File: config.mk
export PLATFORM = ihp-sg13g2
export DESIGN_NAME = uart_rx_ctrl
export DESIGN_NICKNAME = d
export VERILOG_FILES = /design/src/rtl/uart_pkg.sv /design/src/rtl/uart_rx_fifo.sv /design/src/rtl/uart_rx_ctrl.sv
export SDC_FILE = /design/constraint.sdc
export NUM_CORES = 1
export LEC_CHECK = 0
export BUFFER_PORTS_ARGS = -buffer_cell sg13g2_buf_2
export CAP_MARGIN = 10
export CORE_AREA = 24 24 197 149
export CTS_CLUSTER_SIZE = 7
export DETAILED_ROUTE_END_ITERATION = 8
export DIE_AREA = 0 0 221 173
export PLACE_DENSITY = 0.73
export REMOVE_ABC_BUFFERS = 1
export SLEW_MARGIN = 15
export SYNTH_ARGS = -nofsm -noshare
export SYNTH_HDL_FRONTEND = slang
export SYNTH_SLANG_ARGS = --single-unit
File: constraint.sdc
create_clock -name clk -period 2.5 [get_ports clk]
set_clock_uncertainty 0.1 [all_clocks]
set_input_delay 0.375 -clock clk [delete_from_list [all_inputs] [get_ports clk]]
set_output_delay 0.375 -clock clk [all_outputs]
set_load 0.02 [all_outputs]
File: src/rtl/uart_pkg.sv
// -----------------------------------------------------------------------------
// uart_pkg
// Shared definitions for the UART receive path.
//   BYTE_W     : width of a received character
//   rx_state_e : receive controller states (OFF / RUN / DRAIN)
// -----------------------------------------------------------------------------
package uart_pkg;

  localparam int BYTE_W = 8;

  typedef enum logic [1:0] {
    OFF   = 2'd0,
    RUN   = 2'd1,
    DRAIN = 2'd2
  } rx_state_e;

endpackage : uart_pkg

File: src/rtl/uart_rx_fifo.sv
// -----------------------------------------------------------------------------
// uart_rx_fifo
// Byte FIFO for received characters, with extended-pointer full/empty detect.
// Ports:
//   clk, reset      : clock, asynchronous active-high reset
//   push, push_data : write request and byte
//   pop             : read request (ignored when empty)
//   flush           : empty the FIFO; wins over push and pop in the same cycle
//   head_data       : entry at the read pointer
//   full, empty     : occupancy flags
//   level           : current occupancy (0..DEPTH)
// -----------------------------------------------------------------------------
module uart_rx_fifo
  import uart_pkg::*;
#(
  parameter int DEPTH = 8
) (
  input  logic                     clk,
  input  logic                     reset,
  input  logic                     push,
  input  logic [BYTE_W-1:0]        push_data,
  input  logic                     pop,
  input  logic                     flush,
  output logic [BYTE_W-1:0]        head_data,
  output logic                     full,
  output logic                     empty,
  output logic [$clog2(DEPTH):0]   level
);

  localparam int AW = $clog2(DEPTH);
  localparam logic [AW:0] PTR_ONE = {{AW{1'b0}}, 1'b1};

  logic [AW:0]         wr_ptr_r;
  logic [AW:0]         rd_ptr_r;
  logic [BYTE_W-1:0]   mem_r [DEPTH];
  logic                pop_ok_s;
  logic                write_en_s;

  // Occupancy flags: pointers carry one extra wrap bit.
  assign full  = (wr_ptr_r[AW] != rd_ptr_r[AW]) &&
                 (wr_ptr_r[AW-1:0] == rd_ptr_r[AW-1:0]);
  assign empty = (wr_ptr_r == rd_ptr_r);
  assign level = wr_ptr_r - rd_ptr_r;
  assign head_data = mem_r[rd_ptr_r[AW-1:0]];

  // A push into a full FIFO is only accepted when a pop frees a slot in the same cycle.
  assign pop_ok_s   = pop && !empty;
  assign write_en_s = push && (!full || pop_ok_s);

  // Pointer and storage update; flush returns both pointers to zero.
  always_ff @(posedge clk or posedge reset) begin
    if (reset) begin
      wr_ptr_r <= '0;
      rd_ptr_r <= '0;
      for (int i = 0; i < DEPTH; i++) begin
        mem_r[i] <= '0;
      end
    end else if (flush) begin
      wr_ptr_r <= '0;
      rd_ptr_r <= '0;
    end else begin
      if (write_en_s) begin
        mem_r[wr_ptr_r[AW-1:0]] <= push_data;
        wr_ptr_r <= wr_ptr_r + PTR_ONE;
      end
      if (pop_ok_s) begin
        rd_ptr_r <= rd_ptr_r + PTR_ONE;
      end
    end
  end

endmodule : uart_rx_fifo

File: src/rtl/uart_rx_ctrl.sv
// -----------------------------------------------------------------------------
// uart_rx_ctrl
// Receive-side controller between uart_rx and the system bus. Turns the
// receiver's level-style recv_valid/break into single byte events on the
// falling edge of recv_valid, buffers bytes in a FIFO behind a valid/ready
// stream and reports break, overrun and inter-frame idle status.
// Ports:
//   clk, reset                       : clock, asynchronous active-high reset
//   ctrl_enable / ctrl_flush         : receive enable level / FIFO flush pulse
//   status_clear                     : clears break_seen and overrun_count
//   uart_recv_en                     : receiver enable (state != OFF)
//   uart_recv_valid/break/recv_data  : receiver outputs
//   rx_data, rx_valid, rx_ready      : byte stream out
//   fifo_level                       : FIFO occupancy
//   break_seen, overrun_count        : sticky break flag, saturating drop count
//   line_idle                        : one-cycle pulse after a quiet period
// -----------------------------------------------------------------------------
module uart_rx_ctrl
  import uart_pkg::*;
#(
  parameter int FIFO_DEPTH  = 8,
  parameter int IDLE_CYCLES = 200000,
  parameter bit DROP_BREAK  = 1'b1
) (
  input  logic                          clk,
  input  logic                          reset,
  input  logic                          ctrl_enable,
  input  logic                          ctrl_flush,
  input  logic                          status_clear,
  output logic                          uart_recv_en,
  input  logic                          uart_recv_valid,
  input  logic                          uart_break,
  input  logic [BYTE_W-1:0]             uart_recv_data,
  output logic [BYTE_W-1:0]             rx_data,
  output logic                          rx_valid,
  input  logic                          rx_ready,
  output logic [$clog2(FIFO_DEPTH):0]   fifo_level,
  output logic                          break_seen,
  output logic [7:0]                    overrun_count,
  output logic                          line_idle
);

  localparam logic [23:0] IDLE_C = IDLE_CYCLES[23:0];

  logic                valid_q;
  logic                break_q;
  logic [BYTE_W-1:0]   data_q;

  rx_state_e           state_r;
  rx_state_e           state_next_s;
  logic                uart_recv_en_r;
  logic                break_seen_r;
  logic [7:0]          overrun_count_r;
  logic [23:0]         idle_cnt_r;
  logic                armed_r;
  logic                line_idle_r;

  logic                event_s;
  logic                accept_s;
  logic                push_s;
  logic                pop_s;
  logic                full_s;
  logic                empty_s;
  logic                overrun_s;

  // Data and break are only settled at the end of the stop bit, so the byte is taken on the falling edge.
  assign event_s   = valid_q && !uart_recv_valid;
  assign accept_s  = event_s && (state_r != OFF);
  assign push_s    = accept_s && !(break_q && DROP_BREAK);
  assign rx_valid  = !empty_s;
  assign pop_s     = rx_valid && rx_ready;
  assign overrun_s = push_s && full_s && !pop_s && !ctrl_flush;

  assign uart_recv_en  = uart_recv_en_r;
  assign break_seen    = break_seen_r;
  assign overrun_count = overrun_count_r;
  assign line_idle     = line_idle_r;

  // Input registers for the receiver outputs.
  always_ff @(posedge clk or posedge reset) begin
    if (reset) begin
      valid_q <= 1'b0;
      break_q <= 1'b0;
      data_q  <= '0;
    end else begin
      valid_q <= uart_recv_valid;
      break_q <= uart_break;
      data_q  <= uart_recv_data;
    end
  end

  // State register; the receiver enable is registered from the next state so it tracks the state exactly.
  always_ff @(posedge clk or posedge reset) begin
    if (reset) begin
      state_r        <= OFF;
      uart_recv_en_r <= 1'b0;
    end else begin
      state_r        <= state_next_s;
      uart_recv_en_r <= (state_next_s != OFF);
    end
  end

  // Next-state logic; DRAIN keeps the receiver on until the byte in its stop bit completes.
  always_comb begin
    state_next_s = state_r;
    case (state_r)
      OFF: begin
        if (ctrl_enable) state_next_s = RUN;
        else             state_next_s = OFF;
      end
      RUN: begin
        if (ctrl_enable)  state_next_s = RUN;
        else if (valid_q) state_next_s = DRAIN;
        else              state_next_s = OFF;
      end
      DRAIN: begin
        if (ctrl_enable)  state_next_s = RUN;
        else if (event_s) state_next_s = OFF;
        else              state_next_s = DRAIN;
      end
      default: state_next_s = OFF;
    endcase
  end

  // Break flag: a new break wins over a simultaneous clear.
  always_ff @(posedge clk or posedge reset) begin
    if (reset) begin
      break_seen_r <= 1'b0;
    end else if (accept_s && break_q) begin
      break_seen_r <= 1'b1;
    end else if (status_clear) begin
      break_seen_r <= 1'b0;
    end
  end

  // Overrun counter: clear wins over a simultaneous drop; saturates at 255.
  always_ff @(posedge clk or posedge reset) begin
    if (reset) begin
      overrun_count_r <= 8'd0;
    end else if (status_clear) begin
      overrun_count_r <= 8'd0;
    end else if (overrun_s && (overrun_count_r != 8'hFF)) begin
      overrun_count_r <= overrun_count_r + 8'd1;
    end
  end

  // Idle detector: armed by a byte, fires once when the quiet count hits IDLE_CYCLES, then disarms.
  always_ff @(posedge clk or posedge reset) begin
    if (reset) begin
      idle_cnt_r  <= 24'd0;
      armed_r     <= 1'b0;
      line_idle_r <= 1'b0;
    end else if (state_r == OFF) begin
      idle_cnt_r  <= 24'd0;
      line_idle_r <= 1'b0;
    end else if (accept_s) begin
      idle_cnt_r  <= 24'd0;
      armed_r     <= 1'b1;
      line_idle_r <= 1'b0;
    end else if (armed_r && (idle_cnt_r == IDLE_C)) begin
      idle_cnt_r  <= 24'd0;
      armed_r     <= 1'b0;
      line_idle_r <= 1'b1;
    end else if (armed_r) begin
      idle_cnt_r  <= idle_cnt_r + 24'd1;
      line_idle_r <= 1'b0;
    end else begin
      line_idle_r <= 1'b0;
    end
  end

  uart_rx_fifo #(
    .DEPTH (FIFO_DEPTH)
  ) u_fifo (
    .clk       (clk),
    .reset     (reset),
    .push      (push_s),
    .push_data (data_q),
    .pop       (pop_s),
    .flush     (ctrl_flush),
    .head_data (rx_data),
    .full      (full_s),
    .empty     (empty_s),
    .level     (fifo_level)
  );

endmodule : uart_rx_ctrl

==> metrics.cfg, run 1 <==
[clock_network]
h-tree-depth=5
cts.sinks=120
worstSkewPairLatency_ns=0.36
cts-hold-fix-buffers=9
root_buffer=buf_8
cts_tree=done
cts.clk_slew.worst_paths_ns=0.02
cts_inserted_buffers=49
cts_resized=0
postCtsSetupBuffers=0
cts.path.max_buffers=3

[critical_path]
rrSetupSlack_ns=0.64
cp-startpoint=u_fifo.rd_ptr_r[0]
setup.worst_path.end_class=primary output
worstPathRequired_ns=2.03
crit-reg2reg-launch=u_fifo.rd_ptr_r[1]
cp.arrival_ns=1.64
worstSetupEndpoint=rx_data[3]
path_max_fanout=8
r2r.worst_path.cells=6
regToRegEndpoint=u_fifo.mem_r[34]
path_class=reg2out
start_kind=register

[timing]
fmax_ghz=0.472
maxSlewViolCount=0
finalHoldViolations=0
worst_pin_slew_ns=0.491
rsz0062_at_grt=false
min_period_ns=2.12
timing.final.crit_share=0.848
finalSetupViolCount=0
drv_fanout=1
max_slew_margin=0.804

[die]
die-area_um2=38200
ios=40
rows=32
initial_core_util=0.503
core_area_um2=20900
tap-cell-count=0
die_w_um=221
die_h_um=173

[drt]
drc=0
final_antenna_net_count=0
routed-wl-metal3_um=8500
metal4WireLength_um=251
routedLengthmetal2_um=9000
vias=3961
via_per_inst=6.68
detail_route.iter0.violations=186
drt_first_pass_iters=4
wl_per_cell_um=29.9
routed_wl_um=17800

[status]
violations=fanout limit
status=finished with violations

[yosys]
synth_xor_area_frac=0.0373
ys_seq_elements=120
ys_seq_area_frac=0.560
synth_comb_area_leader=multiplexers
synth_ff_type=dfrbpq_1
netlist-cell-type-count=33
synth_compound_area_frac=0.0394
synthSimpleGateAreaFrac=0.135
synth_area_per_cell_um2=21.9
synth_mux_area_frac=0.184
synth_cells=479
synthesis.area_um2=10500
yosysWarnings=1

[final_layout]
diodes=0
layout.nets=603
drive_gt1_frac=0.160
fin_cells=593
areaGrowthSynthToFinish_pct=19.2
final_cell_mix=120 x dfrbpq_1, 73 x mux2_1, 46 x buf_1, 39 x buf_2, 34 x nor2_1
final_common_cell=dfrbpq_1

[global_routing]
overflow=0
grt_pass1_vias=4358
antenna_found_initial=0
track_usage=0.0649
grt_pass1_wl_um=28900
grt_max_degree=17

[flow_run]
maxCapViolCount=0

[placed_design]
port_buffers=39
dpl.cell_count=526
dpl.hpwl_um=12500
routabilityCongestion=0.500

[power_and_ir_drop]
finalPower_w=0.00561
power_density_nw_per_um2=448
p_leak_nw=623
peakVddDrop_mv=4.76

[worst_hold_path]
hold_path_class=in2reg

==> report_power, final <==
part	total [W]	internal [W]	switching (W)
logic	0.000275	0.000146	0.000128
clock network	0.00264	0.00190	0.000735
registers	0.00270	0.00267	0.0000320
==> state kept, by name, summed over array words and instances, names as in the netlist <==
| register | count |
|---|---|
| armed_r | 1 |
| break_q | 1 |
| break_seen | 1 |
| data_q | 8 |
| idle_cnt_r | 24 |
| line_idle | 1 |
| overrun_count | 8 |
| state_r | 2 |
| u_fifo.mem_r | 64 |
| u_fifo.rd_ptr_r | 4 |
| u_fifo.wr_ptr_r | 4 |
| uart_recv_en | 1 |
| valid_q | 1 |
==> through the flow <==
step                      area (um^2)  hold WS, ns  TNS [ns]   util  worst slack (ns)
after floorplan                 10100        0.175    -28.60      -            -0.238
after global placement          10800        0.189         0  0.517             0.647
after detailed placement        10800        0.203         0  0.517             0.598
after CTS                       12500      0.00814         0  0.598             0.348
after global routing            12500       0.0339         0  0.599             0.246
final                           12500       0.0627         0  0.599             0.381
==> synthesized netlist by cell type (3+ instances only) <==
| master | number | share of area |
|---|---|---|
| nand4_1 | 16 | 0.017 |
| xnor2_1 | 10 | 0.014 |
| inv_1 | 16 | 0.0083 |
| nand2_1 | 20 | 0.014 |
| mux2_1 | 73 | 0.13 |
| buf_2 | 8 | 0.0069 |
| buf_1 | 21 | 0.015 |
| and2_1 | 8 | 0.0069 |
| dfrbpq_1 | 120 | 0.56 |
| xor2_1 | 17 | 0.023 |
| nor2b_1 | 7 | 0.0060 |
| mux4_1 | 16 | 0.058 |
| o21ai_1 | 15 | 0.013 |
| a22oi_1 | 5 | 0.0052 |
| buf_4 | 6 | 0.0083 |
| a21oi_1 | 23 | 0.020 |
| nor4_2 | 3 | 0.0062 |
| nand3_1 | 10 | 0.0086 |
| nand3b_1 | 8 | 0.0097 |
| buf_8 | 3 | 0.0067 |
| nor4_1 | 6 | 0.0062 |
| nand2b_1 | 5 | 0.0043 |
| and4_1 | 3 | 0.0041 |
| nor2_1 | 34 | 0.023 |
| or4_1 | 5 | 0.0069 |
| or3_1 | 7 | 0.0085 |
| nor3_1 | 8 | 0.0069 |
==> layer usage <==
metal | share of wire | GRT usage | vias up
Metal1 | - | - | 2034
Metal2 | 0.51 | 0.149 | 1871
Metal3 | 0.48 | 0.113 | 54
Metal4 | 0.014 | 0 | 2
Metal5 | 0.00017 | 0 | -
==> cell type report <==
cell class,instances,area (um^2)
Fill cell,997,8380
Sequential cell,120,5880
Multi-Input combinational cell,305,4150
Clock buffer,49,1500
Timing Repair Buffer,95,851
Inverter,16,87.1
Clock inverter,8,43.5
==> critical path: stages (launching register included) <==
cell	delay, ns
dfrbpq_1	0.19
buf_1	0.21
buf_1	0.33
mux4_1	0.31
mux2_1	0.13
buf_2	0.11
==> logic make-up (layout without fill, tap and decap cells) <==
group           count (synthesis)  count (layout)
mux                            89              89
flops                         120             120
buf+inv                        54             168
compound gates                 44              44
simple gates                  145             145
xor+xnor                       27              27
==> how the worst min path moves through the flow <==
| stage | endpoint | startpoint | depth (start not counted) | slack (ns) |
|---|---|---|---|---|
| after floorplan | idle_cnt_r[5] | idle_cnt_r[5] | 2 | 0.18 |
| after global placement | idle_cnt_r[5] | idle_cnt_r[5] | 2 | 0.19 |
| after detailed placement | idle_cnt_r[5] | idle_cnt_r[5] | 2 | 0.20 |
| after CTS | data_q[1] | uart_recv_data[1] | 1 | 0.008 |
| after global routing | overrun_count[1] | status_clear | 2 | 0.03 |
| final | state_r[1] | ctrl_enable | 2 | 0.06 |
Note: power is estimated with default switching activity, not from simulation.
==> run 2: changes to the inputs <==
--- a/config.mk
+++ b/config.mk
@@ -5,13 +5,14 @@
 export SDC_FILE = /design/constraint.sdc
 export NUM_CORES = 1
 export LEC_CHECK = 0
+export ABC_AREA = 1
 export BUFFER_PORTS_ARGS = -buffer_cell sg13g2_buf_2
 export CAP_MARGIN = 10
-export CORE_AREA = 24 24 197 149
+export CORE_AREA = 24 24 195 147
 export CTS_CLUSTER_SIZE = 7
 export DETAILED_ROUTE_END_ITERATION = 8
-export DIE_AREA = 0 0 221 173
-export PLACE_DENSITY = 0.73
+export DIE_AREA = 0 0 219 171
+export PLACE_DENSITY = 0.74
 export REMOVE_ABC_BUFFERS = 1
 export SLEW_MARGIN = 15
 export SYNTH_ARGS = -nofsm -noshare
==> constraint.sdc (replaced) <==
create_clock -name clk -period 1.8 [get_ports clk]
set_clock_uncertainty 0.1 [all_clocks]
set_input_delay 0.27 -clock clk [delete_from_list [all_inputs] [get_ports clk]]
set_output_delay 0.27 -clock clk [all_outputs]
set_load 0.02 [all_outputs]
==> run 2 against run 1 <==
Compared with the run above: the run still ends with fanout limit unresolved; first-iteration DRC count increased by 27%; cell area is 1.2% higher; sequential share of layout area is 0.53 points lower; total power grew 40%; final cell count increased by 29%; highest routed layer is now Metal4; clock power up 39%; non-clock buffer count up 19.
==> metrics.cfg, run 2 <==
[critical_path]
worstPathRequired_ns=1.43  ; was 2.03 ns
path_max_fanout=6  ; was 8
start_kind=register  ; unchanged
cp.arrival_ns=1.33  ; was 1.64 ns
rrSetupSlack_ns=0.22  ; was 0.64 ns
setup.worst_path.end_class=primary output  ; unchanged
regToRegEndpoint=overrun_count[2]  ; was u_fifo.mem_r[34]
r2r.worst_path.cells=9  ; was 6
path_class=reg2out  ; unchanged
crit-reg2reg-launch=u_fifo.wr_ptr_r[1]  ; was u_fifo.rd_ptr_r[1]

[global_routing]
antenna_found_initial=0  ; unchanged
grt_max_degree=17  ; unchanged
grt_pass1_wl_um=31800  ; was 28,900 um
grt_busiest_layer=Metal2  ; unchanged
track_usage=0.0721  ; was 0.0649
metal2_usage=0.166  ; was 0.149
overflow=0  ; unchanged
grt_util_metal3=0.127  ; was 0.113
grt_use_metal4=0  ; unchanged
grt_pass1_vias=4988  ; was 4,358

[clock_network]
h-tree-depth=5  ; unchanged
cts_inserted_buffers=49  ; unchanged
cts_tree=done  ; unchanged
cts.path.max_buffers=3  ; unchanged
cts.sinks=120  ; unchanged
worstSkewPairLatency_ns=0.36  ; about the same
cts.clk_slew.worst_paths_ns=0.02  ; about the same
root_buffer=buf_8  ; unchanged

[yosys]
synth_area_per_cell_um2=16.7  ; was 21.9 um^2
synth_cells=615  ; was 479
synth_ff_type=dfrbpq_1  ; unchanged
ys_seq_elements=120  ; unchanged
netlist-cell-type-count=33  ; unchanged
synthTopCellsByArea=dfrbpq_1 57%, o21ai_1 8.6%, nand2_1 7.5%, inv_1 3.6%, a21oi_1 3.1%  ; was dfrbpq_1 56%, mux2_1 13%, mux4_1 5.8%, nor2_1 2.3%, xor2_1 2.3%
synth_commonest_cells=120 x dfrbpq_1, 106 x nand2_1, 97 x o21ai_1, 68 x inv_1, 35 x a21oi_1  ; was 120 x dfrbpq_1, 73 x mux2_1, 34 x nor2_1, 23 x a21oi_1, 21 x buf_1
synth_top_area_frac=0.574  ; was 0.560
synth_most_common_cell=dfrbpq_1  ; unchanged
synthesis.area_um2=10200  ; was 10,500 um^2
ys_seq_area_frac=0.574  ; was 0.560
yosysWarnings=1  ; unchanged
synth_top_area_cell=dfrbpq_1  ; unchanged

[power_and_ir_drop]
finalPower_w=0.00787  ; was 0.00561 W
p_seq_frac=0.481  ; about the same
p_leak_nw=563  ; was 623 nW
p_sw_w=0.00132  ; was 0.000895 W
combPwrFrac=0.053  ; was 0.049
peakVddDrop_mv=10.7  ; was 4.76 mV
power_density_nw_per_um2=621  ; was 448 nW/um^2
pwr-share-clk=0.466  ; was 0.470
p_sw_frac=0.168  ; was 0.160
p_int_w=0.00655  ; was 0.00472 W

[placed_design]
port_buffers=39  ; unchanged
routabilityCongestion=0.501  ; was 0.500
dpl.hpwl_um=14100  ; was 12,500 um

[worst_hold_path]
hold_end=u_fifo.rd_ptr_r[0]  ; was state_r[1]
hp-start=rx_ready  ; was ctrl_enable
min_path_cells=3  ; was 2
hold_path_class=in2reg  ; unchanged

[final_layout]
diodes=0  ; unchanged
final_cell_mix=118 x dfrbpq_1, 106 x nand2_1, 97 x o21ai_1, 73 x inv_1, 50 x buf_1  ; was 120 x dfrbpq_1, 73 x mux2_1, 46 x buf_1, 39 x buf_2, 34 x nor2_1
final_common_cell=dfrbpq_1  ; unchanged
reg_top3=u_fifo.mem_r: 64 flops, idle_cnt_r: 24 flops  ; unchanged
largest_reg_flops=64  ; unchanged
layout.nets=775  ; was 603
areaGrowthSynthToFinish_pct=23.7  ; was 19.2%
drive_gt1_frac=0.178  ; was 0.160
top_register=u_fifo.mem_r  ; unchanged

[drt]
routed_wl_um=19400  ; was 17,800 um
drc=0  ; unchanged
wl_per_cell_um=25.4  ; was 29.9 um
final_antenna_net_count=0  ; unchanged
detail_route.iter0.violations=236  ; was 186
drt_first_pass_iters=4  ; unchanged
via_per_inst=6.18  ; was 6.68
vias=4729  ; was 3,961

[timing]
worst_pin_slew_ns=0.265  ; was 0.491 ns
finalHoldViolations=0  ; unchanged
min_period_ns=1.70
drv_fanout=1  ; unchanged
fmax_ghz=0.588
whs_ns=0.0368  ; was 0.0627 ns
finalSetupViolCount=0  ; unchanged
max_slew_margin=0.894  ; was 0.804
timing.final.crit_share=0.944
maxSlewViolCount=0  ; unchanged

[die]
die-area_um2=37400  ; was 38,200 um^2
initial_core_util=0.512  ; was 0.503
tap-cell-count=0  ; unchanged
rows=31  ; was 32
die_h_um=171  ; was 173 um
die_w_um=219  ; was 221 um
ios=40  ; unchanged
core_area_um2=20000  ; was 20,900 um^2

[status]
status=finished with violations  ; unchanged
violations=fanout limit  ; unchanged

[flow_run]
maxCapViolCount=0  ; unchanged

[run 2: layout make-up]
class,count,area [um^2]
clock buffer,49,1500
clock inverter,8,43.5
inverter,72,408
timing repair buffer,114,1100
multi-input combinational,402,3730
sequential,120,5880
fill,943,7350
[run 2: per-layer routing]
layer	up-vias	routed length (um)
Metal1	2450	-
Metal5	-	0
Metal4	0	341
Metal2	2193	9650
Metal3	86	9420
[run 2: timing repair]
item,in CTS,in global routing
endpoints found under the setup margin,8,10
resized for setup,9,15
hold buffers,13,0
setup buffers,0,3
pin swaps,0,3
hold endpoints to repair,17,0
[run 2: worst max-delay path by stage]
stage | from | endpoint
after detailed placement | uart_recv_valid | u_fifo.mem_r[15]
after floorplan | reset | armed_r
after global routing | u_fifo.rd_ptr_r[0] | fifo_level[3]
final | u_fifo.rd_ptr_r[1] | rx_data[2]
after CTS | u_fifo.rd_ptr_r[1] | rx_data[2]
after global placement | uart_recv_valid | u_fifo.mem_r[3]
[run 2: worst max-delay path, cell delays in order (launching register included)]
cell	delay, ns
dfrbpq_2	0.21
inv_1	0.07
buf_4	0.13
buf_4	0.12
o21ai_1	0.05
a21oi_1	0.09
a221oi_1	0.06
o21ai_1	0.11
buf_2	0.13
[run 2: logic make-up after synthesis]
family                    synth area share
and+or+nand+nor                      0.188
AOI/OAI and AO/OA                    0.151
DFF                                  0.574
buffers and inverters               0.0636
xor gates and xnor gates            0.0113
muxes                               0.0124
[run 2: per-stage QoR]
stage           util  instance area (um^2)  setup TNS [ns]  worst slack (ns)  instances
6_report       0.633                 12700               0             0.101        765
4_1_cts        0.628                 12600        -0.00249          -0.00249        762
5_1_grt        0.633                 12700         -0.0316           -0.0316        765
3_5_place_dp   0.539                 10800               0             0.149        692
2_1_floorplan      -                 10000         -100.13            -0.833        594
3_3_place_gp   0.539                 10800               0             0.214        692
[run 2: power groups by stage]
| stage | combinational [W] | clock (W) | sequential, W |
|---|---|---|---|
| final | 0.000418 | 0.00367 | 0.00379 |
| after global routing | 0.000464 | 0.00385 | 0.00379 |
| after CTS | 0.000414 | 0.00369 | 0.00378 |
| after detailed placement | 0.000388 | 0 | 0.00381 |
| after global placement | 0.000381 | 0 | 0.00381 |
| after floorplan | 0.000239 | 0 | 0.00382 |
==> run 3: changes to the inputs <==
--- a/config.mk
+++ b/config.mk
@@ -8,11 +8,11 @@
 export ABC_AREA = 1
 export BUFFER_PORTS_ARGS = -buffer_cell sg13g2_buf_2
 export CAP_MARGIN = 10
-export CORE_AREA = 24 24 195 147
+export CORE_AREA = 24 24 206 155
 export CTS_CLUSTER_SIZE = 7
 export DETAILED_ROUTE_END_ITERATION = 8
-export DIE_AREA = 0 0 219 171
-export PLACE_DENSITY = 0.74
+export DIE_AREA = 0 0 230 179
+export PLACE_DENSITY = 0.66
 export REMOVE_ABC_BUFFERS = 1
 export SLEW_MARGIN = 15
 export SYNTH_ARGS = -nofsm -noshare
==> run 3 against run 2 <==
Compared with the run above: the flow still finishes with violations (fanout limit); register-to-register slack lost 0.04 ns; flip-flop and latch count is the same; sequential share of layout area is essentially flat; non-clock buffer count shrank 2; combinational power is essentially flat; count of clock-buffer cells in the layout is the same; critical path type unchanged.
==> metrics.cfg, run 3 (same netlist as run 2, synthesis figures left out) <==
[critical_path]
max_stage_delay_ns=0.20  ; was 0.21 ns
worstPathRequired_ns=1.43  ; about the same
cp_slowest_cell=dfrbpq_2  ; unchanged
cp.arrival_ns=1.31  ; was 1.33 ns
path_max_fanout=8  ; was 6
critPathMostFrequentCell=buf_2
start_kind=register  ; unchanged
path_class=reg2out  ; unchanged
r2r.worst_path.cells=11  ; was 9
setup.worst_path.end_class=primary output  ; unchanged
path_cells=buf_8, nand2_1, inv_1, buf_2, a221oi_1, a22oi_1, buf_2  ; was inv_1, buf_4, buf_4, o21ai_1, a21oi_1, a221oi_1, o21ai_1, buf_2

[drt]
via_per_inst=6.18  ; about the same
detail_route.iter0.violations=197  ; was 236
final_antenna_net_count=0  ; unchanged
wl_per_cell_um=25.8  ; was 25.4 um
metal4WireLength_um=386  ; was 341 um
drt_first_pass_iters=4  ; unchanged
routed_wl_um=19700  ; was 19,400 um
routedLengthmetal2_um=9470  ; was 9650 um
vias=4717  ; was 4,729
drc=0  ; unchanged
routed-wl-metal3_um=9840  ; was 9420 um

[power_and_ir_drop]
p_int_w=0.00655  ; about the same
p_leak_nw=759  ; was 563 nW
p_sw_w=0.00131  ; was 0.00132 W
p_seq_frac=0.481  ; about the same
combPwrFrac=0.053  ; about the same
pwr-share-clk=0.466  ; about the same
p_sw_frac=0.167  ; was 0.168
finalPower_w=0.00787  ; about the same
power_density_nw_per_um2=621  ; about the same
peakVddDrop_mv=10.0  ; was 10.7 mV

[die]
ios=40  ; unchanged
die_w_um=230  ; was 219 um
core_area_um2=23400  ; was 20,000 um^2
rows=34  ; was 31
die_h_um=179  ; was 171 um
die-area_um2=41200  ; was 37,400 um^2
initial_core_util=0.438  ; was 0.512
tap-cell-count=0  ; unchanged

[final_layout]
top_register=u_fifo.mem_r  ; unchanged
drive_gt1_frac=0.181  ; was 0.178
final_cell_mix=117 x dfrbpq_1, 106 x nand2_1, 97 x o21ai_1, 72 x inv_1, 47 x buf_1  ; was 118 x dfrbpq_1, 106 x nand2_1, 97 x o21ai_1, 73 x inv_1, 50 x buf_1
areaGrowthSynthToFinish_pct=23.7  ; about the same
final_common_cell=dfrbpq_1  ; unchanged
reg_top3=u_fifo.mem_r: 64 flops, idle_cnt_r: 24 flops  ; unchanged
fillers=1268  ; was 943
ff_latch_area_um2=5880  ; about the same
layout.nets=773  ; was 775
largest_reg_flops=64  ; unchanged
diodes=0  ; unchanged
final_util=0.542  ; was 0.633
multiInputGateArea_um2=3730  ; about the same

[global_routing]
track_usage=0.0663  ; was 0.0721
antenna_found_initial=0  ; unchanged
grt_max_degree=17  ; unchanged
grt_pass1_vias=4991  ; was 4,988
grt_pass1_wl_um=31900  ; was 31,800 um
overflow=0  ; unchanged

[status]
status=finished with violations  ; unchanged
violations=fanout limit  ; unchanged

[clock_network]
cts_tree=done  ; unchanged
cts_inserted_buffers=49  ; unchanged
cts.path.max_buffers=3  ; unchanged
cts.sinks=120  ; unchanged
root_buffer=buf_8  ; unchanged
cts.clk_slew.worst_paths_ns=0.02  ; about the same
h-tree-depth=5  ; unchanged
worstSkewPairLatency_ns=0.36  ; about the same

[worst_hold_path]
hold_path_class=in2reg  ; unchanged
min_path_cells=3  ; unchanged

[timing]
timing.final.crit_share=0.931  ; was 0.944
min_period_ns=1.68  ; was 1.70 ns
fmax_ghz=0.597  ; was 0.588 GHz
layout_setup_ws_ns=0.124  ; was 0.101 ns
whs_ns=0.0273  ; was 0.0368 ns
maxSlewViolCount=0  ; unchanged
finalSetupViolCount=0  ; unchanged
finalHoldViolations=0  ; unchanged
max_slew_margin=0.890  ; was 0.894
rsz0062_at_grt=true
worst_pin_slew_ns=0.276  ; was 0.265 ns
drv_fanout=1  ; unchanged

[placed_design]
port_buffers=39  ; unchanged
routabilityCongestion=0.482  ; was 0.501
dpl.hpwl_um=14200  ; was 14,100 um
place_ws_ns=0.141  ; was 0.149 ns

[flow_run]
maxCapViolCount=0  ; unchanged

-- run 3: changes by cell type in the layout (fill, tap and decap cells not counted), sizes merged --
cell and change:
buf -2
-- run 3: timing repair --
item / in CTS / in global routing
endpoints found under the hold margin: 17 / 0
hold buffers: 13 / 0
endpoints found under the setup margin: 9 / 28
setup buffers: 0 / 4
resized for setup: 11 / 16
pin swaps: 0 / 5
cloned: 0 / 0
-- run 3: metal layers --
layer / vias up / share of wire / track usage
Metal4: 0 / 0.020 / 0
Metal1: 2451 / - / -
Metal5: - / 0 / 0
Metal2: 2200 / 0.48 / 0.147
Metal3: 66 / 0.50 / 0.121
-- run 3: area by class of cell --
class                           count  share of cell area
Timing Repair Buffer              112              0.0868
Sequential cell                   120               0.464
Clock inverter                      8             0.00344
Clock buffer                       49               0.119
Inverter                           72              0.0326
Multi-Input combinational cell    402               0.294
-- run 3: worst max-delay path, delay by kind of cell (launching register included) --
kind                   cells  cell delay (ns)
and+or+nand+nor            1             0.04
DFF                        1             0.20
AOI/OAI and AO/OA          2             0.31
buffers and inverters      4             0.39
-- run 3: final timing paths --
check                                    from            endpoint  slack, ns
hold reg to reg              u_fifo.mem_r[30]    u_fifo.mem_r[30]       0.19
max in group asynchronous               reset      idle_cnt_r[20]       0.90
hold / removal                       rx_ready  u_fifo.rd_ptr_r[0]       0.03
setup reg to reg           u_fifo.wr_ptr_r[1]    u_fifo.mem_r[15]       0.18
setup / recovery           u_fifo.rd_ptr_r[0]          rx_data[5]       0.12
min in group asynchronous               reset     u_fifo.mem_r[6]       0.27
-- run 3: power groups by stage --
stage | Sequential, W | Clock, W | Combinational, W
floorplan | 0.00382 | 0 | 0.000239
global placement | 0.00381 | 0 | 0.000387
detailed placement | 0.00381 | 0 | 0.000392
CTS | 0.00378 | 0.00369 | 0.000417
global route | 0.00379 | 0.00384 | 0.000467
finish | 0.00378 | 0.00366 | 0.000418
-- run 3: through the flow --
step           area (um^2)  setup TNS (ns)  instances
6_report             12700               0        763
5_1_grt              12700         -0.0126        763
4_1_cts              12600               0        759
3_5_place_dp         10800               0        689
3_3_place_gp         10800               0        689
2_1_floorplan        10000         -100.13        594
